### config.mk
export PLATFORM = asap7
export DESIGN_NAME = countdown_timer
export DESIGN_NICKNAME = d
export VERILOG_FILES = /design/src/rtl/countdown_timer.sv
export SDC_FILE = /design/constraint.sdc
export NUM_CORES = 1
export LEC_CHECK = 0
export ABC_AREA = 1
export BUFFER_PORTS_ARGS = -buffer_cell BUFx4_ASAP7_75t_R
export CAP_MARGIN = 20
export CORE_ASPECT_RATIO = 0.8
export CORE_MARGIN = 1.5
export CORE_UTILIZATION = 35
export CORNER = WC
export CTS_BUF_LIST = BUFx8_ASAP7_75t_R
export CTS_CLUSTER_SIZE = 28
export DETAILED_ROUTE_END_ITERATION = 16
export GPL_ROUTABILITY_DRIVEN = 0
export GPL_TIMING_DRIVEN = 1
export PLACE_DENSITY = 0.57
export SETUP_SLACK_MARGIN = 10.0
export SYNTH_ARGS = -nofsm -noshare
export SYNTH_HDL_FRONTEND = slang
export SYNTH_SLANG_ARGS = --single-unit
### constraint.sdc
# times in ps, capacitances in fF
create_clock -name clk_i -period 863 [get_ports clk_i]
set_input_delay 172.6 -clock clk_i [delete_from_list [all_inputs] [get_ports clk_i]]
set_output_delay 172.6 -clock clk_i [all_outputs]
set_load 2 [all_outputs]
### src/rtl/countdown_timer.sv
// -----------------------------------------------------------------------------
// countdown_timer
//
// Loadable down-counter with start / pause / stop control and an optional
// auto-reload. When the count expires while running, done_o pulses for one
// cycle. With reload enabled, the counter re-arms itself and keeps running,
// which gives a periodic tick.
//
// Parameters
//   BW           width of the count, reload and load-value paths (2..32)
//
// Ports
//   clk_i        clock; all state changes on the rising edge
//   rst_i        asynchronous active-high reset
//   load_i       capture load_val_i as both the reload value and the count
//   load_val_i   terminal count to load (unsigned)
//   start_i      start from IDLE or resume from PAUSE
//   pause_i      pause while running
//   stop_i       abort to IDLE and keep the current count
//   reload_en_i  auto-reload enable, sampled on the expiry edge
//   count_o      current count register
//   busy_o       high in RUN or PAUSE
//   paused_o     high in PAUSE only
//   done_o       registered single-cycle expiry pulse
// -----------------------------------------------------------------------------
module countdown_timer #(
    parameter int BW = 8
) (
    input  logic          clk_i,
    input  logic          rst_i,
    input  logic          load_i,
    input  logic [BW-1:0] load_val_i,
    input  logic          start_i,
    input  logic          pause_i,
    input  logic          stop_i,
    input  logic          reload_en_i,
    output logic [BW-1:0] count_o,
    output logic          busy_o,
    output logic          paused_o,
    output logic          done_o
);

    typedef enum logic [1:0] {
        ST_IDLE  = 2'd0,
        ST_RUN   = 2'd1,
        ST_PAUSE = 2'd2
    } state_t;

    localparam logic [BW-1:0] CNT_ZERO = '0;
    localparam logic [BW-1:0] CNT_ONE  = BW'(1);

    state_t        state_q,  state_d;
    logic [BW-1:0] count_q,  count_d;
    logic [BW-1:0] reload_q, reload_d;
    logic          done_q,   done_d;

    // Next-state logic. Priority on every edge: load, then stop, then the
    // per-state start/pause handling.
    always_comb begin
        state_d  = state_q;
        count_d  = count_q;
        reload_d = reload_q;
        done_d   = 1'b0;

        if (load_i) begin
            reload_d = load_val_i;
            count_d  = load_val_i;
            state_d  = ST_IDLE;
        end else if (stop_i) begin
            state_d = ST_IDLE;
        end else begin
            unique case (state_q)
                ST_IDLE: begin
                    if (start_i) begin
                        if (count_q != CNT_ZERO) begin
                            // The start edge only arms the counter; the first
                            // decrement happens on the following edge.
                            state_d = ST_RUN;
                        end else begin
                            // Nothing to count: report expiry immediately.
                            done_d = 1'b1;
                        end
                    end
                end

                ST_RUN: begin
                    if (pause_i) begin
                        // Pause wins over an expiry on the same edge.
                        state_d = ST_PAUSE;
                    end else if (count_q == CNT_ONE) begin
                        done_d = 1'b1;
                        if (reload_en_i && (reload_q != CNT_ZERO)) begin
                            count_d = reload_q;
                        end else begin
                            count_d = CNT_ZERO;
                            state_d = ST_IDLE;
                        end
                    end else if (count_q == CNT_ZERO) begin
                        // Unreachable in normal operation (RUN is only entered
                        // with a non-zero count); park safely without wrapping.
                        state_d = ST_IDLE;
                    end else begin
                        count_d = count_q - CNT_ONE;
                    end
                end

                ST_PAUSE: begin
                    // Resume without decrementing; pause_i has no effect here.
                    if (start_i) begin
                        state_d = ST_RUN;
                    end
                end

                default: begin
                    state_d = ST_IDLE;
                end
            endcase
        end
    end

    always_ff @(posedge clk_i or posedge rst_i) begin
        if (rst_i) begin
            state_q  <= ST_IDLE;
            count_q  <= '0;
            reload_q <= '0;
            done_q   <= 1'b0;
        end else begin
            state_q  <= state_d;
            count_q  <= count_d;
            reload_q <= reload_d;
            done_q   <= done_d;
        end
    end

    // Status flags are pure decodes of the state register.
    assign count_o  = count_q;
    assign busy_o   = (state_q == ST_RUN) || (state_q == ST_PAUSE);
    assign paused_o = (state_q == ST_PAUSE);
    assign done_o   = done_q;

endmodule

== Yosys cells after proc, flatten, opt, wreduce, memory -nomap -nowiden ==
Index checks and enable logic that the tools add are counted.
Widths: inputs -> output; s select.

* Bits in registers: 19
* Input port bits: 15
* Output and inout port bits: 11
* Word-level logic and storage cells: 49

* $add $sub $neg: 1
* Equality and inequality tests: 11
* Muxes and demuxes: 24
* Reductions and logical operators: 9

{| class="wikitable"
|+ Operators with widths
! kind !! count
|-
| $mux 8 || 7
|-
| $mux 2 || 9
|-
| $reduce_bool 8->1 || 2
|-
| $ne 4x4->1 const B || 3
|-
| $ne 6x6->1 const B || 2
|-
| $eq 8x1->1 const B || 1
|-
| $logic_not 8->1 || 1
|-
| $sub 8x1->8 const B || 1
|-
| $mux 1 || 6
|-
| $pmux 2 s3 || 1
|-
| $reduce_and 5->1 || 1
|-
| $ne 2x2->1 const B || 2
|-
| $reduce_and 4->1 || 1
|-
| $ne 3x3->1 const B || 1
|-
| $eq 2x1->1 const B || 1
|-
| $eq 2x2->1 const B || 1
|-
| $logic_not 2->1 || 1
|-
| $pmux 1 s2 || 1
|-
| $reduce_bool 2->1 || 1
|-
| $logic_and 1x1->1 || 1
|-
| $logic_or 1x1->1 || 1
|}

== Logic depth before layout (Yosys ltp) ==
Gate-level depths: netlist (run 1).

* Depth in word-level cells: 8
* Gate-level depth with buffers: 8
* Gate-level depth less buffers: 7

== Least setup slack after synthesis (run 1) ==
Ideal clock, no wire load.

* Kind: input -> register
* Start point: input pause_i
* End point: register count_q[2], in the netlist count_o[2]
* Library setup time: 37.8 ps
* Data arrival time: 394.7 ps
* Data required time: 825.2 ps
* Slack: 430.6 ps
* Cell stages on the path: 7
* Path buffers: 0
* Path through: INVx1 -> AND3x4 -> AND2x4 -> OAI21x1 -> NAND2x2 -> NOR2x1 -> AOI21x1

* Cells in the longest elaborated chain, start to end: 2

{| class="wikitable"
|+ Ends and longest elaborated chain
! item !! RTL line !! source
|-
| from (decl) || 34 || <nowiki>input logic pause_i,</nowiki>
|-
| $ne 2x2->1 (no line) || - ||
|-
| $reduce_and 4->1 (no line) || - ||
|-
| to (signal assigned) || 129 || <nowiki>count_q <= count_d;</nowiki>
|-
| to (decl) || 53 || <nowiki>logic [BW-1:0] count_q, count_d;</nowiki>
|}

Every way passes these cells.
A chain may end at the register's enable or synchronous reset.

== Worst setup path in the final report (run 1) ==
* Start point: register count_q[0], in the netlist count_o[0]
* End point: output count_o[0]

{| class="wikitable"
|+ RTL lines
! item !! RTL line !! source
|-
| to (decl) || 37 || <nowiki>output logic [BW-1:0] count_o,</nowiki>
|}

No word-level cell between the ends.

==> flow_summary.json, run 1 <==
{
  "status": "finished clean",
  "cts_root_buffer": "BUFx8",
  "synth_compound_area_frac": 0.239,
  "routed_wl_um": 383,
  "final.setup.tns_ps": 0,
  "grt.total_usage": 0.0427,
  "grt_setup_unrepaired": "false",
  "fin_crit_ps": 467,
  "wire_per_inst_um": 1.56,
  "seq_area_um2": 7.20,
  "post-dp-hpwl_um": 313,
  "synth_xor_area_frac": 0.0320,
  "maxSlewViolCount": 0,
  "cellPowerDensity_nw_per_um2": 2290,
  "ys_ff_latch": 19,
  "end_kind": "output port",
  "num_vias": 1403,
  "nNetsFinal": 214,
  "dr.pass1.iters": 2,
  "finClkSkew_ps": 2.80,
  "vdd_ir_drop_max_mv": 0.787,
  "min_period_over_period": 0.542,
  "routed_via_density": 5.70,
  "clk_latency_ps": 64,
  "slew_headroom": 0.168,
  "ys_seq_area_frac": 0.359,
  "path_class": "reg -> out",
  "worst_pin_slew_ps": 266,
  "grt_pass1_vias": 1337,
  "cp_max_fo": 7,
  "drive_above_1_share": 0.263,
  "wl_m2_um": 168,
  "grt_pass1_wl_um": 631,
  "clk_pin_slew_worst_paths_ps": 23,
  "synthSimpleGateAreaFrac": 0.292,
  "crit_arrival_ps": 295,
  "fillers": 308,
  "cts.sinks": 19,
  "ys_warn_count": 1,
  "whs_ps": 118,
  "finalCoreUtilization": 0.458,
  "fp-row-count": 24,
  "setup_viol": 0,
  "syn_inst": 156,
  "synth_cell_types": 24,
  "synth_comb_area_leader": "simple AND/OR/NAND/NOR gates",
  "cts_setup_buffers": 0,
  "top_level_ports": 26,
  "fp.dieArea_um2": 112,
  "multi_input_area_um2": 11.3,
  "overflow": 0,
  "clock_path_buffers": 2,
  "ys.flop_type": "DFFASRHQNx1",
  "synth_common_cells": "INVx1 (20), NOR2x1 (20), DFFASRHQNx1 (19), AOI21x1 (17), OAI21x1 (15)",
  "yosys.area.top_type": "DFFASRHQNx1",
  "postCtsResizedCells": 0,
  "async_flop_share": 1.00,
  "dieWidth_um": 11.5,
  "htreeDepth": 1,
  "ctsHoldBuffers": 0,
  "drt_iter0_markers": 26,
  "cts_buffers": 3,
  "drc": 0,
  "yosys.area.top_type_share": 0.359,
  "totalPowerFinal_uw": 57.2,
  "io_buffers": 25,
  "max_freq_mhz": 2140,
  "die_h_um": 9.77,
  "antenna_left": 0,
  "syn_to_final_growth_pct": 24.7,
  "grt_max_degree": 34,
  "p_leak_uw": 0.243,
  "cts_tree": "done",
  "m4_length_um": 23,
  "maxCapViolations": 0,
  "synth_area_leaders": "DFFASRHQNx1 (36%), AOI21x1 (9.9%), NOR2x1 (8.7%)",
  "synthAdderAreaFrac": 0,
  "avgSynthCellArea_um2": 0.129,
  "critical_path_required_ps": 690,
  "netlist_area_um2": 20.0,
  "antennaDiodeCount": 0,
  "min-delay-path-class": "reg -> reg",
  "finalHoldViolations": 0,
  "wl_m3_um": 176,
  "core_area_um2": 54.6,
  "initial_core_util": 0.367,
  "setup.worst_path.start_class": "flip-flop"
}
sequential cells by signal, indices dropped and copies added, names as in the netlist:
register and cells:
reload_q 8, state_q 2, count_o 8, done_o 1
kinds of logic after synthesis:
kind of cell    Yosys count
simple gates             59
compound gates           44
buf+inv                  29
flops                    19
xor+xnor                  4
other cells               1
critical path, stage by stage (launching register included):
cell and delay (ps):
DFFASRHQNx1 136, INVx2 44, BUFx4 51
final cells by class:
type | instances | share of cell area
clock buffer | 3 | 0.0210
sequential | 19 | 0.288
tap | 48 | 0.0560
timing repair buffer | 25 | 0.102
clock inverter | 1 | 0.00175
inverter | 24 | 0.0461
multi-input combinational | 107 | 0.452
tie | 19 | 0.0333
cells in the final DEF, fill, tap and decap left out:
cell         instances
BUFx4               25
NOR3x1               1
BUFx8                3
NAND3x1              3
AOI21x1             17
XNOR2x2              1
INVx2                2
AND2x2               9
NOR2x2               1
XOR2x2               3
AO21x1              12
INVx3                1
NOR2x1              20
OAI21x1             15
OR3x1                6
INVx1               21
NAND2x1             10
AND3x4               1
NAND2x2              3
DFFASRHQNx1         19
AND2x4               1
OR2x2                1
INVx4                1
AND3x1               3
TIEHIx1             19
power by group:
part	internal, uW	total, uW	switching (uW)
clock	9.43	16.4	6.94
sequential	18.0	21.1	3.03
combinational	9.25	19.8	10.3
worst paths after layout:
kind                                         start                      end  slack, ps  cells after the start
max reg2reg                 count_o[6]$_DFFE_PP0P_   count_o[4]$_DFFE_PP0P_        444                      7
min                        reload_q[0]$_DFFE_PP0P_  reload_q[0]$_DFFE_PP0P_        118                      2
min in group asynchronous                    rst_i         done_o$_DFF_PP0_        192                      2
min reg2reg                reload_q[0]$_DFFE_PP0P_  reload_q[0]$_DFFE_PP0P_        118                      2
max                         count_o[0]$_DFFE_PP0P_               count_o[0]        396                      2
max in group asynchronous                    rst_i  reload_q[2]$_DFFE_PP0P_        626                      2
per-layer routing:
| layer | global-route usage | vias up | share of wire |
|---|---|---|---|
| M3 | 0.0823 | 55 | 0.46 |
| M2 | 0.0959 | 768 | 0.44 |
| M7 | 0 | - | 0 |
| M6 | 0 | 0 | 0 |
| M1 | - | 560 | - |
| M5 | 0.0106 | 0 | 0.037 |
| M4 | 0.0185 | 20 | 0.060 |
per-stage QoR:
step / setup slack, ps / cells / area, um2
after floorplan: 431 / 174 / 20.8
after global placement: 371 / 242 / 24.4
after detailed placement: 369 / 242 / 24.4
after CTS: 393 / 246 / 25.0
after global routing: 385 / 246 / 25.0
final: 396 / 246 / 25.0
Power figures use the tool's default switching activity.
==> run 2: changes to the inputs <==
PLACE_DENSITY = 0.59   (was 0.57)
clock period = 395 ps   (was 863 ps; I/O delays follow)
==> flow_summary.json, run 2 (synthesis results as in run 1) <==
{
  "grt.total_usage": 0.0469,
  "grt_pass1_wl_um": 690,
  "min_period_over_period": 0.958,
  "io_buffers": 25,
  "cts_tree": "done",
  "m2_usage": 0.109,
  "grt_pass1_vias": 1455,
  "num_vias": 1466,
  "cellPowerDensity_nw_per_um2": 4900,
  "final_common_cell": "BUFx4",
  "cts_root_buffer": "BUFx8",
  "setup_viol": 0,
  "ctsHoldBuffers": 0,
  "setup_slack_ps": 16.7,
  "slew_headroom": 0.176,
  "die_h_um": 9.77,
  "worst_pin_slew_ps": 264,
  "fp-row-count": 24,
  "clk_pin_slew_worst_paths_ps": 22,
  "status": "finished clean",
  "grt.m3_usage": 0.0899,
  "multi_input_area_um2": 11.3,
  "critical_path_required_ps": 316,
  "nNetsFinal": 229,
  "post-dp-hpwl_um": 343,
  "grt_setup_unrepaired": "false",
  "clock_path_buffers": 2,
  "initial_core_util": 0.367,
  "top_usage_layer": "M2",
  "wl_m3_um": 200,
  "maxSlewViolCount": 0,
  "fin_crit_ps": 378,
  "holdCritStartpoint": "load_val_i[2]",
  "wl_m2_um": 174,
  "max_freq_mhz": 2640,
  "syn_to_final_growth_pct": 30.5,
  "place_ws_ps": 11.4,
  "min-delay-path-class": "in -> reg",
  "drc": 0,
  "grt_max_degree": 23,
  "wire_per_inst_um": 1.59,
  "r2r_start": "count_o[3]$_DFFE_PP0P_",
  "routed_wl_um": 415,
  "whs_ps": 56.9,
  "drt_iter0_markers": 27,
  "p_leak_uw": 0.262,
  "end_kind": "output port",
  "seq_area_um2": 7.20,
  "dieWidth_um": 11.5,
  "overflow": 0,
  "m4_length_um": 29,
  "cp-startpoint": "state_q[0]$_DFFE_PP0P_",
  "dp_cells": 253,
  "cp_max_fo": 4,
  "crit_arrival_ps": 299,
  "final.setup.tns_ps": 0,
  "fp.dieArea_um2": 112,
  "finalCoreUtilization": 0.479,
  "final_cells": 261,
  "rr_worst_depth": 7,
  "antenna_left": 0,
  "min_path_cells": 2,
  "htreeDepth": 1,
  "antennaDiodeCount": 0,
  "final_cell_mix": "BUFx4 (25), INVx1 (21), NOR2x1 (20)",
  "routed_via_density": 5.62,
  "maxCapViolations": 0,
  "path_class": "reg -> out",
  "core_area_um2": 54.6,
  "vdd_ir_drop_max_mv": 1.53,
  "clk_latency_ps": 64,
  "finalHoldViolations": 0,
  "finClkSkew_ps": 2.68,
  "top_level_ports": 26,
  "dr.pass1.iters": 4,
  "setup.worst_path.start_class": "flip-flop",
  "cts.sinks": 19,
  "use_m4": 0.0161,
  "fillers": 298,
  "drive_above_1_share": 0.315,
  "cts_buffers": 3
}
[run 2: cell types whose count changed in the layout (fill, tap and decap cells not counted)]
cell | before | now
BUFx2 | 0 | 13
BUFx3 | 0 | 1
BUFx6f | 0 | 1
[run 2: final cells by class]
| cell class | count | area share |
|---|---|---|
| well taps | 48 | 0.0535 |
| inverters | 24 | 0.0440 |
| repair buffers | 40 | 0.143 |
| tie cells | 19 | 0.0318 |
| clock inverters | 1 | 0.00167 |
| clock buffers | 3 | 0.0201 |
| multi-input cells | 107 | 0.431 |
| flip-flops and latches | 19 | 0.275 |
[run 2: worst max-delay path, stage by stage, from the launching register on]
cell and delay (ps):
DFFASRHQNx1 106, BUFx3 45, XOR2x2 49, BUFx4 35
[run 2: what timing repair did]
item,CTS,global route
gates resized for setup,0,1
setup endpoints to repair,0,9
setup buffers,0,4
[run 2: metal layers]
metal	part of all wire	up-vias
M6	0	0
M5	0.024	0
M4	0.070	18
M2	0.42	791
M1	-	590
M7	0	-
M3	0.48	67
[run 2: through the flow]
step                total power [uW]  instance area (um2)
finish                           128                 26.2
global route                     133                 26.2
CTS                              128                 25.9
detailed placement              93.1                 25.3
global placement                92.7                 25.3
floorplan                       78.6                 20.8
[run 2: report_power, final]
group	leakage, uW	internal [uW]	switching [uW]
clock network	0.0103	20.6	14.5
registers	0.0433	39.3	4.00
logic	0.208	23.0	26.6
total	0.262	82.9	45.1
[run 2: worst paths after layout]
kind,endpoint,slack [ps]
worst max-delay path,busy_o,17
worst min-delay path,reload_q[2]$_DFFE_PP0P_,57
worst max register to register,count_o[3]$_DFFE_PP0P_,23
worst min register to register,reload_q[0]$_DFFE_PP0P_,120
max in group asynchronous,reload_q[4]$_DFFE_PP0P_,253
min in group asynchronous,reload_q[1]$_DFFE_PP0P_,99
==> run 3: changes to the inputs <==
==> constraint.sdc (replaced) <==
# times in ps, capacitances in fF
create_clock -name clk_i -period 395 [get_ports clk_i]
set_input_delay 0 -clock clk_i [delete_from_list [all_inputs] [get_ports clk_i]]
set_output_delay 0 -clock clk_i [all_outputs]
set_load 2 [all_outputs]
==> flow_summary.json, run 3 (synthesis results as in run 1) <==
{
  "syn_to_final_growth_pct": 31.9,
  "power_frac_clock": 0.271,
  "drc": 0,
  "seq_area_um2": 7.20,
  "dr.pass1.iters": 2,
  "routed_wl_um": 411,
  "crit_arrival_ps": 402,
  "worst_pin_slew_ps": 263,
  "grt_pass1_vias": 1446,
  "setup.worst_path.start_class": "flip-flop",
  "clk_latency_ps": 63,
  "status": "finished clean",
  "intPower_uw": 83.0,
  "drt_iter0_markers": 29,
  "top_level_ports": 26,
  "cellPowerDensity_nw_per_um2": 4840,
  "fp.dieArea_um2": 112,
  "cts_tree": "done",
  "fin_crit_ps": 369,
  "grt_pass1_wl_um": 677,
  "finalHoldViolations": 0,
  "clk_pin_slew_worst_paths_ps": 21,
  "seqPwrFrac": 0.339,
  "wl_m2_um": 166,
  "multi_input_area_um2": 11.3,
  "cts.sinks": 19,
  "p_leak_uw": 0.264,
  "fillers": 298,
  "grt_max_degree": 34,
  "fp-row-count": 24,
  "place_ws_ps": 23.9,
  "wire_per_inst_um": 1.55,
  "path_class": "reg -> reg",
  "wl_m3_um": 194,
  "antennaDiodeCount": 0,
  "totalPowerFinal_uw": 128,
  "max_freq_mhz": 2710,
  "postCtsResizedCells": 0,
  "num_vias": 1502,
  "cts_root_buffer": "BUFx8",
  "die_h_um": 9.77,
  "cp_max_fo": 7,
  "overflow": 0,
  "p_switching_uw": 44.6,
  "cts_buffers": 3,
  "final.setup.tns_ps": 0,
  "end_kind": "flip-flop",
  "vdd_ir_drop_max_mv": 1.37,
  "power.share.combinational": 0.390,
  "grt.total_usage": 0.0456,
  "grt_setup_unrepaired": "false",
  "post-dp-hpwl_um": 341,
  "min-delay-path-class": "in -> reg",
  "slew_headroom": 0.177,
  "initial_core_util": 0.367,
  "ctsHoldBuffers": 9,
  "sw_frac_of_total": 0.349,
  "maxCapViolations": 0,
  "finalCoreUtilization": 0.485,
  "cts_setup_buffers": 0,
  "nNetsFinal": 234,
  "drive_above_1_share": 0.330,
  "antenna_left": 0,
  "finClkSkew_ps": 2.42,
  "maxSlewViolCount": 0,
  "routed_via_density": 5.65,
  "final_cell_mix": "BUFx4 (25), INVx1 (21), NOR2x1 (20), BUFx2 (20)",
  "min_period_over_period": 0.935,
  "htreeDepth": 1,
  "setup_slack_ps": 25.6,
  "final_common_cell": "BUFx4",
  "io_buffers": 25,
  "clock_path_buffers": 2,
  "core_area_um2": 54.6,
  "m4_length_um": 32,
  "highest_layer": "M5",
  "critical_path_required_ps": 428,
  "setup_viol": 0,
  "dieWidth_um": 11.5
}
-- run 3: cell count changes in the layout (fill, tap and decap cells not counted) --
cell	change
BUFx2	+7
BUFx6f	-1
BUFx3	-1
-- run 3: cell type report --
| type | count | area share |
|---|---|---|
| repair buffers | 45 | 0.152 |
| well taps | 48 | 0.0529 |
| multi-input cells | 107 | 0.427 |
| tie cells | 19 | 0.0314 |
| flip-flops and latches | 19 | 0.272 |
| clock buffers | 3 | 0.0198 |
| clock inverters | 1 | 0.00165 |
| inverters | 24 | 0.0436 |
-- run 3: stage by stage --
stage                     hold WS (ps)  cell area, um2  instances
after floorplan                   9.90            20.8        174
after global placement            48.0            25.2        253
after detailed placement          48.3            25.2        253
after CTS                         3.26            26.4        266
after global routing              4.42            26.4        266
final                             3.51            26.4        266
-- run 3: final timing paths --
path / depth (start not counted) / start / slack (ps) / endpoint
worst max-delay path: 7 / count_o[3]$_DFFE_PP0P_ / 26 / count_o[1]$_DFFE_PP0P_
worst min-delay path: 4 / stop_i / 4 / state_q[1]$_DFFE_PP0P_
worst max register to register: 7 / count_o[3]$_DFFE_PP0P_ / 26 / count_o[1]$_DFFE_PP0P_
worst min register to register: 2 / reload_q[5]$_DFFE_PP0P_ / 119 / reload_q[5]$_DFFE_PP0P_
max in group asynchronous: 2 / rst_i / 331 / reload_q[3]$_DFFE_PP0P_
min in group asynchronous: 2 / rst_i / 21 / count_o[2]$_DFFE_PP0P_
-- run 3: routing by layer --
metal,up-vias,GRT usage
M1,600,-
M2,807,0.104
M3,77,0.0875
M4,18,0.0150
M5,0,0.0153
M6,0,0
M7,-,0
-- run 3: worst max-delay path, cell delays in order, from the launching register on --
cell,delay (ps)
DFFASRHQNx1,107
NAND2x2,43
NOR2x2,26
NAND2x2,27
OAI21x1,27
NAND2x2,51
NOR2x1,34
AOI21x1,23
-- run 3: power by group through the flow --
stage | Clock (uW) | Combinational (uW) | Sequential, uW
floorplan | 0 | 33.5 | 45.1
global placement | 0 | 48.6 | 43.9
detailed placement | 0 | 48.9 | 44.1
CTS | 35.7 | 50.3 | 43.3
global route | 36.9 | 52.4 | 43.7
finish | 34.7 | 49.9 | 43.4
